**config.mk**
```make
export PLATFORM = ihp-sg13g2
export DESIGN_NAME = uart_tx_arbiter_flat
export DESIGN_NICKNAME = d
export VERILOG_FILES = /design/src/rtl/uart_pkg.sv /design/src/rtl/uart_tx_arbiter_if.sv /design/src/rtl/uart_rr_pick.sv /design/src/rtl/uart_tx_arbiter.sv /design/src/flat_wrapper.sv
export SDC_FILE = /design/constraint.sdc
export NUM_CORES = 1
export LEC_CHECK = 0
export ABC_AREA = 1
export BUFFER_PORTS_ARGS = -buffer_cell sg13g2_buf_4
export CORE_UTILIZATION = 56
export CTS_BUF_LIST = sg13g2_buf_8 sg13g2_buf_16
export CTS_CLUSTER_SIZE = 7
export DETAILED_ROUTE_END_ITERATION = 10
export PLACE_DENSITY = 0.87
export SLEW_MARGIN = 40
export SYNTH_ARGS = -nofsm -noshare
export SYNTH_HDL_FRONTEND = slang
export SYNTH_SLANG_ARGS = --single-unit
```
**constraint.sdc**
```tcl
create_clock -name clk -period 2.2 [get_ports clk]
set_input_delay 0.11 -clock clk [delete_from_list [all_inputs] [get_ports clk]]
set_output_delay 0.11 -clock clk [all_outputs]
set_load 0.05 [all_outputs]
```
**src/rtl/uart_pkg.sv**
```systemverilog
// rtl/uart_pkg.sv - shared state type, counter width and index helper for the UART transmit arbiter
package uart_pkg;

    typedef enum logic [1:0] {
        ST_IDLE      = 2'd0,
        ST_START     = 2'd1,
        ST_WAIT_BUSY = 2'd2,
        ST_WAIT_DONE = 2'd3
    } arb_state_t;

    localparam int FRAME_CNT_W = 16;

    // base < n and step <= n, so a single subtraction is enough to wrap
    function automatic int wrap_add(input int base, input int step, input int n);
        int s;
        s = base + step;
        return (s >= n) ? s - n : s;
    endfunction

endpackage

```
**src/rtl/uart_tx_arbiter_if.sv**
```systemverilog
// rtl/uart_tx_arbiter_if.sv - requester handshake and UART transmitter signals of the arbiter
interface uart_tx_arbiter_if #(
    parameter int NUM_REQ = 4
);
    logic [NUM_REQ-1:0]   req_valid;
    logic [8*NUM_REQ-1:0] req_data;
    logic [NUM_REQ-1:0]   req_ready;
    logic                 tx_start;
    logic [7:0]           tx_data;
    logic                 tx_busy;

    modport master (
        input  req_valid,
        input  req_data,
        input  tx_busy,
        output req_ready,
        output tx_start,
        output tx_data
    );

    modport slave (
        output req_valid,
        output req_data,
        output tx_busy,
        input  req_ready,
        input  tx_start,
        input  tx_data
    );
endinterface

```
**src/rtl/uart_rr_pick.sv**
```systemverilog
// rtl/uart_rr_pick.sv - combinational round-robin picker searching upward from the last grant
module uart_rr_pick
    import uart_pkg::*;
#(
    parameter int N = 4
) (
    input  logic [N-1:0]         req,
    input  logic [$clog2(N)-1:0] last,
    output logic [N-1:0]         grant,
    output logic [$clog2(N)-1:0] idx,
    output logic                 any
);

    localparam int W = $clog2(N);

    logic [W-1:0] pos;

    always_comb begin
        grant = '0;
        idx   = last;
        any   = 1'b0;
        pos   = '0;
        for (int k = 1; k <= N; k++) begin
            pos = W'(wrap_add(int'(last), k, N));
            if (!any && req[pos]) begin
                any        = 1'b1;
                grant[pos] = 1'b1;
                idx        = pos;
            end
        end
    end

endmodule

```
**src/rtl/uart_tx_arbiter.sv**
```systemverilog
// rtl/uart_tx_arbiter.sv - round-robin arbiter feeding bytes from several requesters into one UART transmitter
module uart_tx_arbiter
    import uart_pkg::*;
#(
    parameter int NUM_REQ      = 4,
    parameter int BUSY_TIMEOUT = 4
) (
    input  logic                       clk,
    input  logic                       rst_n,
    input  logic                       en,
    uart_tx_arbiter_if.master          bus,
    output logic [$clog2(NUM_REQ)-1:0] grant_id,
    output logic                       arb_busy,
    output logic                       timeout_err,
    output logic [FRAME_CNT_W-1:0]     frames_sent
);

    localparam int GW = $clog2(NUM_REQ);
    // BUSY_TIMEOUT counts the tx_start cycle, so WAIT_BUSY lasts BUSY_TIMEOUT-1 cycles (needs BUSY_TIMEOUT >= 2)
    localparam int TW = $clog2(BUSY_TIMEOUT);

    arb_state_t             state;
    logic [NUM_REQ-1:0]     pick_grant;
    logic [GW-1:0]          pick_idx;
    logic                   pick_any;
    logic                   grant_ok;
    logic                   transfer;
    logic [7:0]             sel_byte;
    logic [TW-1:0]          wait_cnt;
    logic [FRAME_CNT_W-1:0] frame_cnt;

    uart_rr_pick #(.N(NUM_REQ)) u_pick (
        .req   (bus.req_valid),
        .last  (grant_id),
        .grant (pick_grant),
        .idx   (pick_idx),
        .any   (pick_any)
    );

    // rst_n in the gate keeps req_ready low while reset is held, not just after it
    assign grant_ok      = rst_n && (state == ST_IDLE) && en;
    assign bus.req_ready = grant_ok ? pick_grant : '0;
    assign transfer      = grant_ok && pick_any;
    assign sel_byte      = bus.req_data[{pick_idx, 3'b000} +: 8];
    assign arb_busy      = (state != ST_IDLE);
    assign frames_sent   = frame_cnt;

    always_ff @(posedge clk or negedge rst_n) begin
        if (!rst_n) begin
            state        <= ST_IDLE;
            bus.tx_start <= 1'b0;
            bus.tx_data  <= '0;
            grant_id     <= GW'(NUM_REQ - 1);
            timeout_err  <= 1'b0;
            wait_cnt     <= '0;
            frame_cnt    <= '0;
        end else begin
            bus.tx_start <= 1'b0;
            timeout_err  <= 1'b0;
            case (state)
                ST_IDLE: begin
                    if (transfer) begin
                        bus.tx_data  <= sel_byte;
                        grant_id     <= pick_idx;
                        bus.tx_start <= 1'b1;
                        state        <= ST_START;
                    end
                end
                ST_START: begin
                    wait_cnt <= '0;
                    state    <= ST_WAIT_BUSY;
                end
                ST_WAIT_BUSY: begin
                    if (bus.tx_busy) begin
                        state <= ST_WAIT_DONE;
                    end else if (wait_cnt == TW'(BUSY_TIMEOUT - 2)) begin
                        timeout_err <= 1'b1;
                        state       <= ST_IDLE;
                    end else begin
                        wait_cnt <= wait_cnt + 1'b1;
                    end
                end
                ST_WAIT_DONE: begin
                    if (!bus.tx_busy) begin
                        frame_cnt <= frame_cnt + 1'b1;
                        state     <= ST_IDLE;
                    end
                end
                default: state <= ST_IDLE;
            endcase
        end
    end

endmodule

```
**src/flat_wrapper.sv**
```systemverilog
// flat-port wrapper written by rule: the top's interface ports become plain ports
module uart_tx_arbiter_flat import uart_pkg::*;
#(
    parameter int NUM_REQ      = 4,
    parameter int BUSY_TIMEOUT = 4
)
  (clk, rst_n, en, grant_id, arb_busy, timeout_err, frames_sent, bus_req_valid, bus_req_data, bus_tx_busy, bus_req_ready, bus_tx_start, bus_tx_data);
  uart_tx_arbiter_if #(.NUM_REQ(NUM_REQ)) bus_i ();
  input  logic clk;
  input  logic rst_n;
  input  logic en;
  output logic [$clog2(NUM_REQ)-1:0] grant_id;
  output logic arb_busy;
  output logic timeout_err;
  output logic [FRAME_CNT_W-1:0] frames_sent;
  input wire logic [$bits(bus_i.req_valid)-1:0] bus_req_valid;
  input wire logic [$bits(bus_i.req_data)-1:0] bus_req_data;
  input wire logic [$bits(bus_i.tx_busy)-1:0] bus_tx_busy;
  output wire logic [$bits(bus_i.req_ready)-1:0] bus_req_ready;
  output wire logic [$bits(bus_i.tx_start)-1:0] bus_tx_start;
  output wire logic [$bits(bus_i.tx_data)-1:0] bus_tx_data;
  assign bus_i.req_valid = bus_req_valid;
  assign bus_i.req_data = bus_req_data;
  assign bus_i.tx_busy = bus_tx_busy;
  assign bus_req_ready = bus_i.req_ready;
  assign bus_tx_start = bus_i.tx_start;
  assign bus_tx_data = bus_i.tx_data;
  uart_tx_arbiter #(.NUM_REQ(NUM_REQ), .BUSY_TIMEOUT(BUSY_TIMEOUT)) u_core (.clk(clk), .rst_n(rst_n), .en(en), .bus(bus_i), .grant_id(grant_id), .arb_busy(arb_busy), .timeout_err(timeout_err), .frames_sent(frames_sent));
endmodule
```
==> impl_metrics.ini, run 1 <==
[final_layout]
final_common_cell = buf_4
syn_to_final_growth_pct = 35.18
num-fill-cells = 268
nNetsFinal = 398
antenna_cells = 0
final_util_pct = 80.66
drive_gt1_share_pct = 24.72
layout_common_cells = buf_4 (72), nand2_1 (59), dfrbpq_1 (32)

[yosys]
synth_cells = 267
synthXorXnorAreaFrac_pct = 5.250
ys_seq_elements = 32
synth.area.mux_share_pct = 0
syn_area_sq_um = 3594
synth-simple-area-share_pct = 37.20
synth_compound_area_share_pct = 6.209
yosysWarnings = 1
avgSynthCellArea_sq_um = 13.46
ys_seq_area_share_pct = 43.61
ys_types = 24
synth_ff_type = dfrbpq_1
synth_comb_area_leader = simple AND/OR/NAND/NOR gates
synthesis.nets = 307

[floorplan]
die_h_um = 115.1
num_rows = 20
io_pins = 73
initial_core_util_pct = 59.67
n_tap_cell = 0
die_area_sq_um = 13250
coreArea_sq_um = 6024
dieWidth_um = 115.1

[drt]
drcViolationCount = 0
routed-wl-metal4_um = 217
drt-metal2-wl_um = 4219
wl_um = 7639
drt_first_iter_violations = 62
wl_per_cell_um = 21.46
dr_wl_metal3_um = 3202
dr.pass1.iters = 4
via_per_inst = 5.444
vias = 1938
ant_nets = 0

[worst_setup_path]
arrival_ns = 2.01
worst_ep_required_time_ns = 2.24
r2r-end = u_core.bus.tx_data[2]
worst_setup_path_start_kind = flop
rrSetupSlack_ns = 0.23
endpoint_kind = flop
rr_startpoint = u_core.grant_id[0]
crit_type = flop to flop
cp_max_fo = 8
r2r_cells = 14

[timing]
fin_crit_sh_pct = 89.45
tightest_slew_ns = 0.3160
hold_ws_ns = 0.1432
rsz0062_at_grt = no
final_max_slew_viol_count = 0
drv_fanout = 0
max_slew_margin_pct = 87.40
min_period_ns = 1.968
fin_tns_setup_ns = 0
hold_violations = 0
setup_viol = 0
max_freq_mhz = 508.2
fin_skew_ns = 0.003938

[clock_tree]
cts_root_buffer = buf_8
holdBufCountCts = 0
h-tree-depth = 3
cts.sinks = 32
cts_tree = built
insertion_delay_ns = 0.17
clockBufferDepth = 2
path_clk_slew_ns = 0.02
numCtsBuffers = 9
postCtsSetupRepairBufs = 0
postCtsResizedCells = 0

[placed_design]
hpwlAfterDp_um = 6043
port_buffers = 72
gp_congestion = 0.5520

[grt]
overflow = 0
antenna_found_initial = 0
grt_max_degree = 9
grt_usage_pct = 8.207
grt_pass1_wl_um = 11880
grt_pass1_vias = 1868

[pwr]
powerDensity_nw_per_um2 = 657.3
peakVddDrop_mv = 10.85
p_leak_nw = 111.1
p_total_mw = 3.194

[outcome]
status = completed

[worst_hold_path]
hold_path.class = input pin to async pin

[job]
cap_violations = 0
[metrics by stage]
step	instance area [sq um]	worst slack (ns)	cells
2_1_floorplan	3594	0.6219	267
3_3_place_gp	4647	0.3317	347
3_5_place_dp	4647	0.2673	347
4_1_cts	4859	0.2514	356
5_1_grt	4859	0.04566	356
6_report	4859	0.2321	356
[kinds of logic after synthesis]
kind of cell,Yosys count
flops,32
simple gates,160
xor+xnor,13
compound gates,24
buf+inv,38
[cell usage after synthesis (4+ instances only)]
| cell type | count | area, sq um |
|---|---|---|
| nor3_1 | 11 | 99.79 |
| nor2b_1 | 6 | 54.43 |
| nand2_1 | 59 | 428.2 |
| xor2_1 | 4 | 58.06 |
| nand3_1 | 27 | 244.9 |
| dfrbpq_1 | 32 | 1568 |
| o21ai_1 | 7 | 63.50 |
| inv_1 | 29 | 157.9 |
| xnor2_1 | 9 | 130.6 |
| a21oi_1 | 16 | 145.2 |
| nor2_1 | 20 | 145.2 |
| nand2b_1 | 28 | 254.0 |
[worst max path at each step]
| stage | endpoint | slack, ns | start |
|---|---|---|---|
| after floorplan | u_core.frames_sent[15] | 0.62 | u_core.frames_sent[0] |
| after global placement | u_core.bus.tx_data[7] | 0.33 | u_core.grant_id[0] |
| after detailed placement | u_core.bus.tx_data[0] | 0.27 | u_core.grant_id[0] |
| after CTS | u_core.bus.tx_data[2] | 0.25 | u_core.grant_id[0] |
| after global routing | u_core.bus.tx_data[7] | 0.05 | u_core.grant_id[0] |
| final | u_core.bus.tx_data[2] | 0.23 | u_core.grant_id[0] |
[critical path: stages, from the launching register on]
cell	delay, ns
dfrbpq_1	0.23
buf_1	0.22
inv_2	0.11
nor2_1	0.07
nor2_1	0.06
nand2_1	0.06
nand2_2	0.09
o21ai_1	0.19
xnor2_1	0.30
buf_1	0.22
nand2b_1	0.09
nand3_1	0.05
nand2_1	0.05
nand2_1	0.04
nand2_1	0.06
[per-layer routing]
layer,GRT usage (%),part of all wire (%),vias up
Metal5,0,0,-
Metal4,0.1099,2.8,0
Metal3,12.18,42,48
Metal1,-,-,1055
Metal2,21.69,55,835
[state kept, by name (all words and copies together) (netlist names)]
signal / count
u_core.state: 2
u_core.frames_sent: 16
u_core.bus.tx_start: 1
u_core.bus.tx_data: 8
u_core.timeout_err: 1
u_core.grant_id: 2
u_core.wait_cnt: 2
[area by class of cell]
class	count	area [sq um]	share of cell area [%]
repair buffers	87	1154	23.75
clock buffers	9	212.3	4.369
flip-flops and latches	32	1568	32.26
inverters	31	176.0	3.622
multi-input cells	197	1749	36.00
[where the power goes]
group	total (mW)	internal [mW]	switching, mW
sequential	1.09	1.00	0.0884
clock	0.449	0.299	0.150
combinational	1.65	0.602	1.05
total	3.19	1.90	1.29
Note: power is estimated with default switching activity, not from simulation.
==> run 2: changes to the inputs <==
--- a/config.mk
+++ b/config.mk
@@ -5,14 +5,13 @@
 export SDC_FILE = /design/constraint.sdc
 export NUM_CORES = 1
 export LEC_CHECK = 0
-export ABC_AREA = 1
 export BUFFER_PORTS_ARGS = -buffer_cell sg13g2_buf_4
-export CORE_UTILIZATION = 56
+export CORE_UTILIZATION = 55
 export CTS_BUF_LIST = sg13g2_buf_8 sg13g2_buf_16
 export CTS_CLUSTER_SIZE = 7
 export DETAILED_ROUTE_END_ITERATION = 10
-export PLACE_DENSITY = 0.87
-export SLEW_MARGIN = 40
+export PLACE_DENSITY = 0.88
+export SLEW_MARGIN = 20
 export SYNTH_ARGS = -nofsm -noshare
 export SYNTH_HDL_FRONTEND = slang
 export SYNTH_SLANG_ARGS = --single-unit
==> impl_metrics.ini, run 2 <==
[pwr]
peakVddDrop_mv = 3.112
powerDensity_nw_per_um2 = 532.6
p_total_mw = 2.395
p_leak_nw = 101.5

[yosys]
synthesis.nets = 237
ys_seq_area_share_pct = 48.12
ys_top_cells_by_count = dfrbpq_1 (32), and2_1 (22), nor2_1 (19)
ys_types = 32
yosysWarnings = 1
avgSynthCellArea_sq_um = 16.54
yosysMostFrequentCell = dfrbpq_1
synth_area_leader_cell = dfrbpq_1
yosys-top-cells-area = dfrbpq_1 (48%), and2_1 (6.1%), a22oi_1 (5.7%), xnor2_1 (5.3%), a221oi_1 (4.5%)
ys_seq_elements = 32
synth.top_cell.area_share_pct = 48.12
synth_ff_type = dfrbpq_1
synth_cells = 197
syn_area_sq_um = 3259

[grt]
grt_pass1_vias = 1761
grt_max_degree = 9
overflow = 0
antenna_found_initial = 0
grt_usage_pct = 8.081
grt_pass1_wl_um = 11240

[clock_tree]
cts.sinks = 32
cts_root_buffer = buf_8
holdBufCountCts = 0
numCtsBuffers = 9
cts_tree = built
insertion_delay_ns = 0.16
path_clk_slew_ns = 0.03
clockBufferDepth = 2
postCtsResizedCells = 0
postCtsSetupRepairBufs = 0
h-tree-depth = 3

[job]
cap_violations = 0

[floorplan]
num_rows = 19
io_pins = 73
n_tap_cell = 0
die_area_sq_um = 12540
initial_core_util_pct = 59.45
coreArea_sq_um = 5481
die_h_um = 112.0
dieWidth_um = 112.0

[final_layout]
drive_gt1_share_pct = 31.45
layout_common_cells = buf_4 (72), dfrbpq_1 (32), and2_1 (22)
final_util_pct = 82.03
antenna_cells = 0
nNetsFinal = 325
post-route-cell-area_sq_um = 4496
largest_reg_flops = 16
final_common_cell = buf_4
syn_to_final_growth_pct = 37.97

[timing]
final_max_slew_viol_count = 0
min_period_ns = 1.393
fin_skew_ns = 0.002488
drv_fanout = 0
max_slew_margin_pct = 90.07
rsz0062_at_grt = no
fin_tns_setup_ns = 0
fin_crit_sh_pct = 63.30
setup_viol = 0
max_freq_mhz = 718.1
hold_violations = 0
tightest_slew_ns = 0.2490

[worst_hold_path]
whs_path_depth = 2
hold_start = bus_tx_busy
hold_end = u_core.timeout_err
hold_path.class = input pin to flop

[worst_setup_path]
r2r_cells = 7
endpoint_kind = flop
rrSetupSlack_ns = 0.81
worst_ep_required_time_ns = 2.23
cp_max_fo = 8
worst_setup_path_start_kind = flop
arrival_ns = 1.42
r2r-end = u_core.bus.tx_data[1]
rr_startpoint = u_core.grant_id[1]
crit_type = flop to flop

[placed_design]
placed_cell_area_sq_um = 4284
gp_congestion = 0.5838
port_buffers = 72
hpwlAfterDp_um = 5839

[drt]
routed-wl-metal4_um = 177
wl_per_cell_um = 25.30
drcViolationCount = 0
dr.pass1.iters = 4
via_per_inst = 6.099
vias = 1726
drt_first_iter_violations = 112
drt-metal2-wl_um = 3664
wl_um = 7159
dr_wl_metal3_um = 3317
ant_nets = 0

[outcome]
status = completed
-- run 2: area by class of cell --
cell class	instances	area, sq um
Multi-Input combinational cell	142	1491
Timing Repair Buffer	87	1154
Sequential cell	32	1568
Fill cell	218	985.2
Clock buffer	9	212.3
Inverter	13	70.76
-- run 2: worst max path at each step --
| stage | from | to | cells past startpoint |
|---|---|---|---|
| after global routing | u_core.grant_id[1] | u_core.bus.tx_data[0] | 7 |
| after floorplan | u_core.grant_id[0] | bus_req_ready[3] | 6 |
| after global placement | u_core.grant_id[1] | u_core.bus.tx_data[2] | 7 |
| after CTS | u_core.grant_id[1] | u_core.bus.tx_data[1] | 7 |
| final | u_core.grant_id[1] | u_core.bus.tx_data[1] | 7 |
| after detailed placement | u_core.grant_id[1] | u_core.bus.tx_data[0] | 7 |
-- run 2: cells by family (layout without fill, tap and decap cells) --
kind of cell    after synthesis  count (layout)  synth area share (%)
simple gates                 78              78                 22.33
compound gates               48              48                 16.30
flops                        32              32                 48.12
buf+inv                      23             109                 6.126
xor+xnor                     16              16                 7.128
-- run 2: through the flow --
stage	hold slack, ns	instances	worst slack, ns
6_report	0.1116	283	0.8073
5_1_grt	0.1155	283	0.6679
4_1_cts	0.1087	283	0.8492
3_5_place_dp	0.2789	274	0.8509
3_3_place_gp	0.2744	274	0.9530
2_1_floorplan	0.1701	197	0.9285
-- run 2: worst max-delay path: stages (launching register included) --
cell and delay (ns):
dfrbpq_1 0.21, and2_1 0.10, o21ai_1 0.15, nand3_1 0.27
buf_1 0.16, buf_1 0.15, a22oi_1 0.12, a221oi_1 0.09
-- run 2: report_power, final --
part	internal [mW]	switching (mW)	total, mW
sequential	1.01	0.0884	1.09
combinational	0.332	0.519	0.851
clock	0.299	0.151	0.450
total	1.64	0.758	2.39
-- run 2: metal layers --
layer	part of all wire (%)	GRT usage, %
Metal5	0	0
Metal4	2.5	0
Metal3	46	13.07
Metal2	51	20.08
==> run 3: changes to the inputs <==
--- a/config.mk
+++ b/config.mk
@@ -6,11 +6,11 @@
 export NUM_CORES = 1
 export LEC_CHECK = 0
 export BUFFER_PORTS_ARGS = -buffer_cell sg13g2_buf_4
-export CORE_UTILIZATION = 55
+export CORE_UTILIZATION = 46
 export CTS_BUF_LIST = sg13g2_buf_8 sg13g2_buf_16
 export CTS_CLUSTER_SIZE = 7
 export DETAILED_ROUTE_END_ITERATION = 10
-export PLACE_DENSITY = 0.88
+export PLACE_DENSITY = 0.78
 export SLEW_MARGIN = 20
 export SYNTH_ARGS = -nofsm -noshare
 export SYNTH_HDL_FRONTEND = slang
==> constraint.sdc (replaced) <==
create_clock -name clk -period 1.26 [get_ports clk]
set_input_delay 0.063 -clock clk [delete_from_list [all_inputs] [get_ports clk]]
set_output_delay 0.063 -clock clk [all_outputs]
set_load 0.05 [all_outputs]
==> impl_metrics.ini, run 3 (same netlist as run 2, synthesis figures left out) <==
[outcome]
status = completed

[timing]
fin_skew_ns = 0.003118
fin_tns_setup_ns = 0
drv_fanout = 0
fin_crit_sh_pct = 90.91
max_freq_mhz = 873.0
rsz0062_at_grt = no
min_period_ns = 1.145
hold_violations = 0
setup_viol = 0
max_slew_margin_pct = 91.34
tightest_slew_ns = 0.2171
final_max_slew_viol_count = 0

[worst_hold_path]
hold_start = bus_tx_busy
hold_path.class = input pin to flop

[final_layout]
post-route-cell-area_sq_um = 4565
nNetsFinal = 332
layout_common_cells = buf_4 (72), dfrbpq_1 (31), and2_1 (21)
final_util_pct = 68.86
final_common_cell = buf_4
largest_reg_flops = 16
antenna_cells = 0
layout.cells.non_filler = 290
num-fill-cells = 328
syn_to_final_growth_pct = 40.09
final-seq-area_sq_um = 1569
multi_input_area_sq_um = 1495
drive_gt1_share_pct = 34.14

[pwr]
peakVddDrop_mv = 10.66
powerDensity_nw_per_um2 = 925.6
p_leak_nw = 164.3

[worst_setup_path]
max_stage_delay_ns = 0.21
cp_max_fo = 4
arrival_ns = 1.19
cp_cell_sequence = nand3b_1 -> or2_2 -> nor4_2 -> buf_2 -> nand2_1 -> xnor2_1
worst-path-buf-inv = 1
startpoint = u_core.state[0]
worst_ep_required_time_ns = 1.30
slowest_stage = dfrbpq_1
path_delay_family = simple AND/OR/NAND/NOR gates
endpoint_kind = flop
rrSetupSlack_ns = 0.11
rr_startpoint = u_core.state[0]
worst_setup_path_start_kind = flop
crit_type = flop to flop

[drt]
ant_nets = 0
vias = 1658
wl_um = 7068
wl_per_cell_um = 24.37
drcViolationCount = 0
drt_first_iter_violations = 71
via_per_inst = 5.717
dr.pass1.iters = 4

[clock_tree]
numCtsBuffers = 9
cts.sinks = 32
clockBufferDepth = 2
holdBufCountCts = 0
cts_tree = built
path_clk_slew_ns = 0.02
h-tree-depth = 3
cts_root_buffer = buf_8
insertion_delay_ns = 0.17

[job]
cap_violations = 0

[grt]
grt_pass1_vias = 1779
grt_pass1_wl_um = 11020
grt_max_degree = 9
antenna_found_initial = 0
overflow = 0
grt_usage_pct = 7.182

[floorplan]
io_pins = 73
dieWidth_um = 119.2
coreArea_sq_um = 6630
initial_core_util_pct = 49.15
die_area_sq_um = 14200
n_tap_cell = 0
num_rows = 21
die_h_um = 119.2

[placed_design]
gp_congestion = 0.5839
dp_cells = 279
hpwlAfterDp_um = 5795
port_buffers = 72
placed_cell_area_sq_um = 4322
==> run 3: cell count changes in the layout (fill, tap and decap cells not counted) <==
cell      change
dfrbpq_2      +1
a21o_1        -1
and2_1        -1
dfrbpq_1      -1
a21o_2        +1
and2_2        +1
buf_2         +7
==> run 3: worst register-to-register path, stage delays in order (launching register included) <==
cell and delay [ns]:
dfrbpq_1 0.21, nand3b_1 0.15, or2_2 0.19, nor4_2 0.19, buf_2 0.13, nand2_1 0.06
xnor2_1 0.09
==> run 3: report_power, final <==
part / switching, mW / total [mW] / internal, mW
Sequential: 0.159 / 1.92 / 1.76
Combinational: 0.900 / 1.52 / 0.617
Clock: 0.269 / 0.791 / 0.522
Total: 1.33 / 4.23 / 2.90
==> run 3: cell type report <==
type | instances | share of cell area [%]
timing repair buffer | 94 | 26.67
sequential | 32 | 34.38
multi-input combinational | 142 | 32.75
inverter | 13 | 1.550
clock buffer | 9 | 4.650
==> run 3: repair_timing <==
action / 4_1_cts / 5_1_grt
endpoints found under the setup margin: 0 / 9
setup buffers: 0 / 2
gates resized for setup: 0 / 8
==> run 3: path summary, 6_finish.rpt <==
| check | end | cells after the start |
|---|---|---|
| setup / recovery | u_core.frames_sent[7] | 6 |
| hold / removal | u_core.timeout_err | 2 |
| setup reg to reg | u_core.frames_sent[7] | 6 |
| hold reg to reg | u_core.frames_sent[15] | 1 |
| max in group asynchronous | u_core.timeout_err | 3 |
| min in group asynchronous | u_core.frames_sent[15] | 1 |
==> run 3: layer usage <==
layer   GRT usage [%]  vias to the layer above  wire length, um
Metal4              0                        0               83
Metal3          12.76                       23             3470
Metal1              -                      907                -
Metal2          16.34                      728             3514
Metal5              0                        -                0
==> run 3: per-stage QoR <==
stage	worst slack, ns	hold slack [ns]	total power [mW]
5_1_grt	0.006039	0.05629	4.434
6_report	0.1145	0.05998	4.225
3_5_place_dp	0.04888	0.2308	3.420
2_1_floorplan	0.03546	0.1231	2.913
4_1_cts	0.06286	0.05451	4.223
3_3_place_gp	0.07596	0.2301	3.413
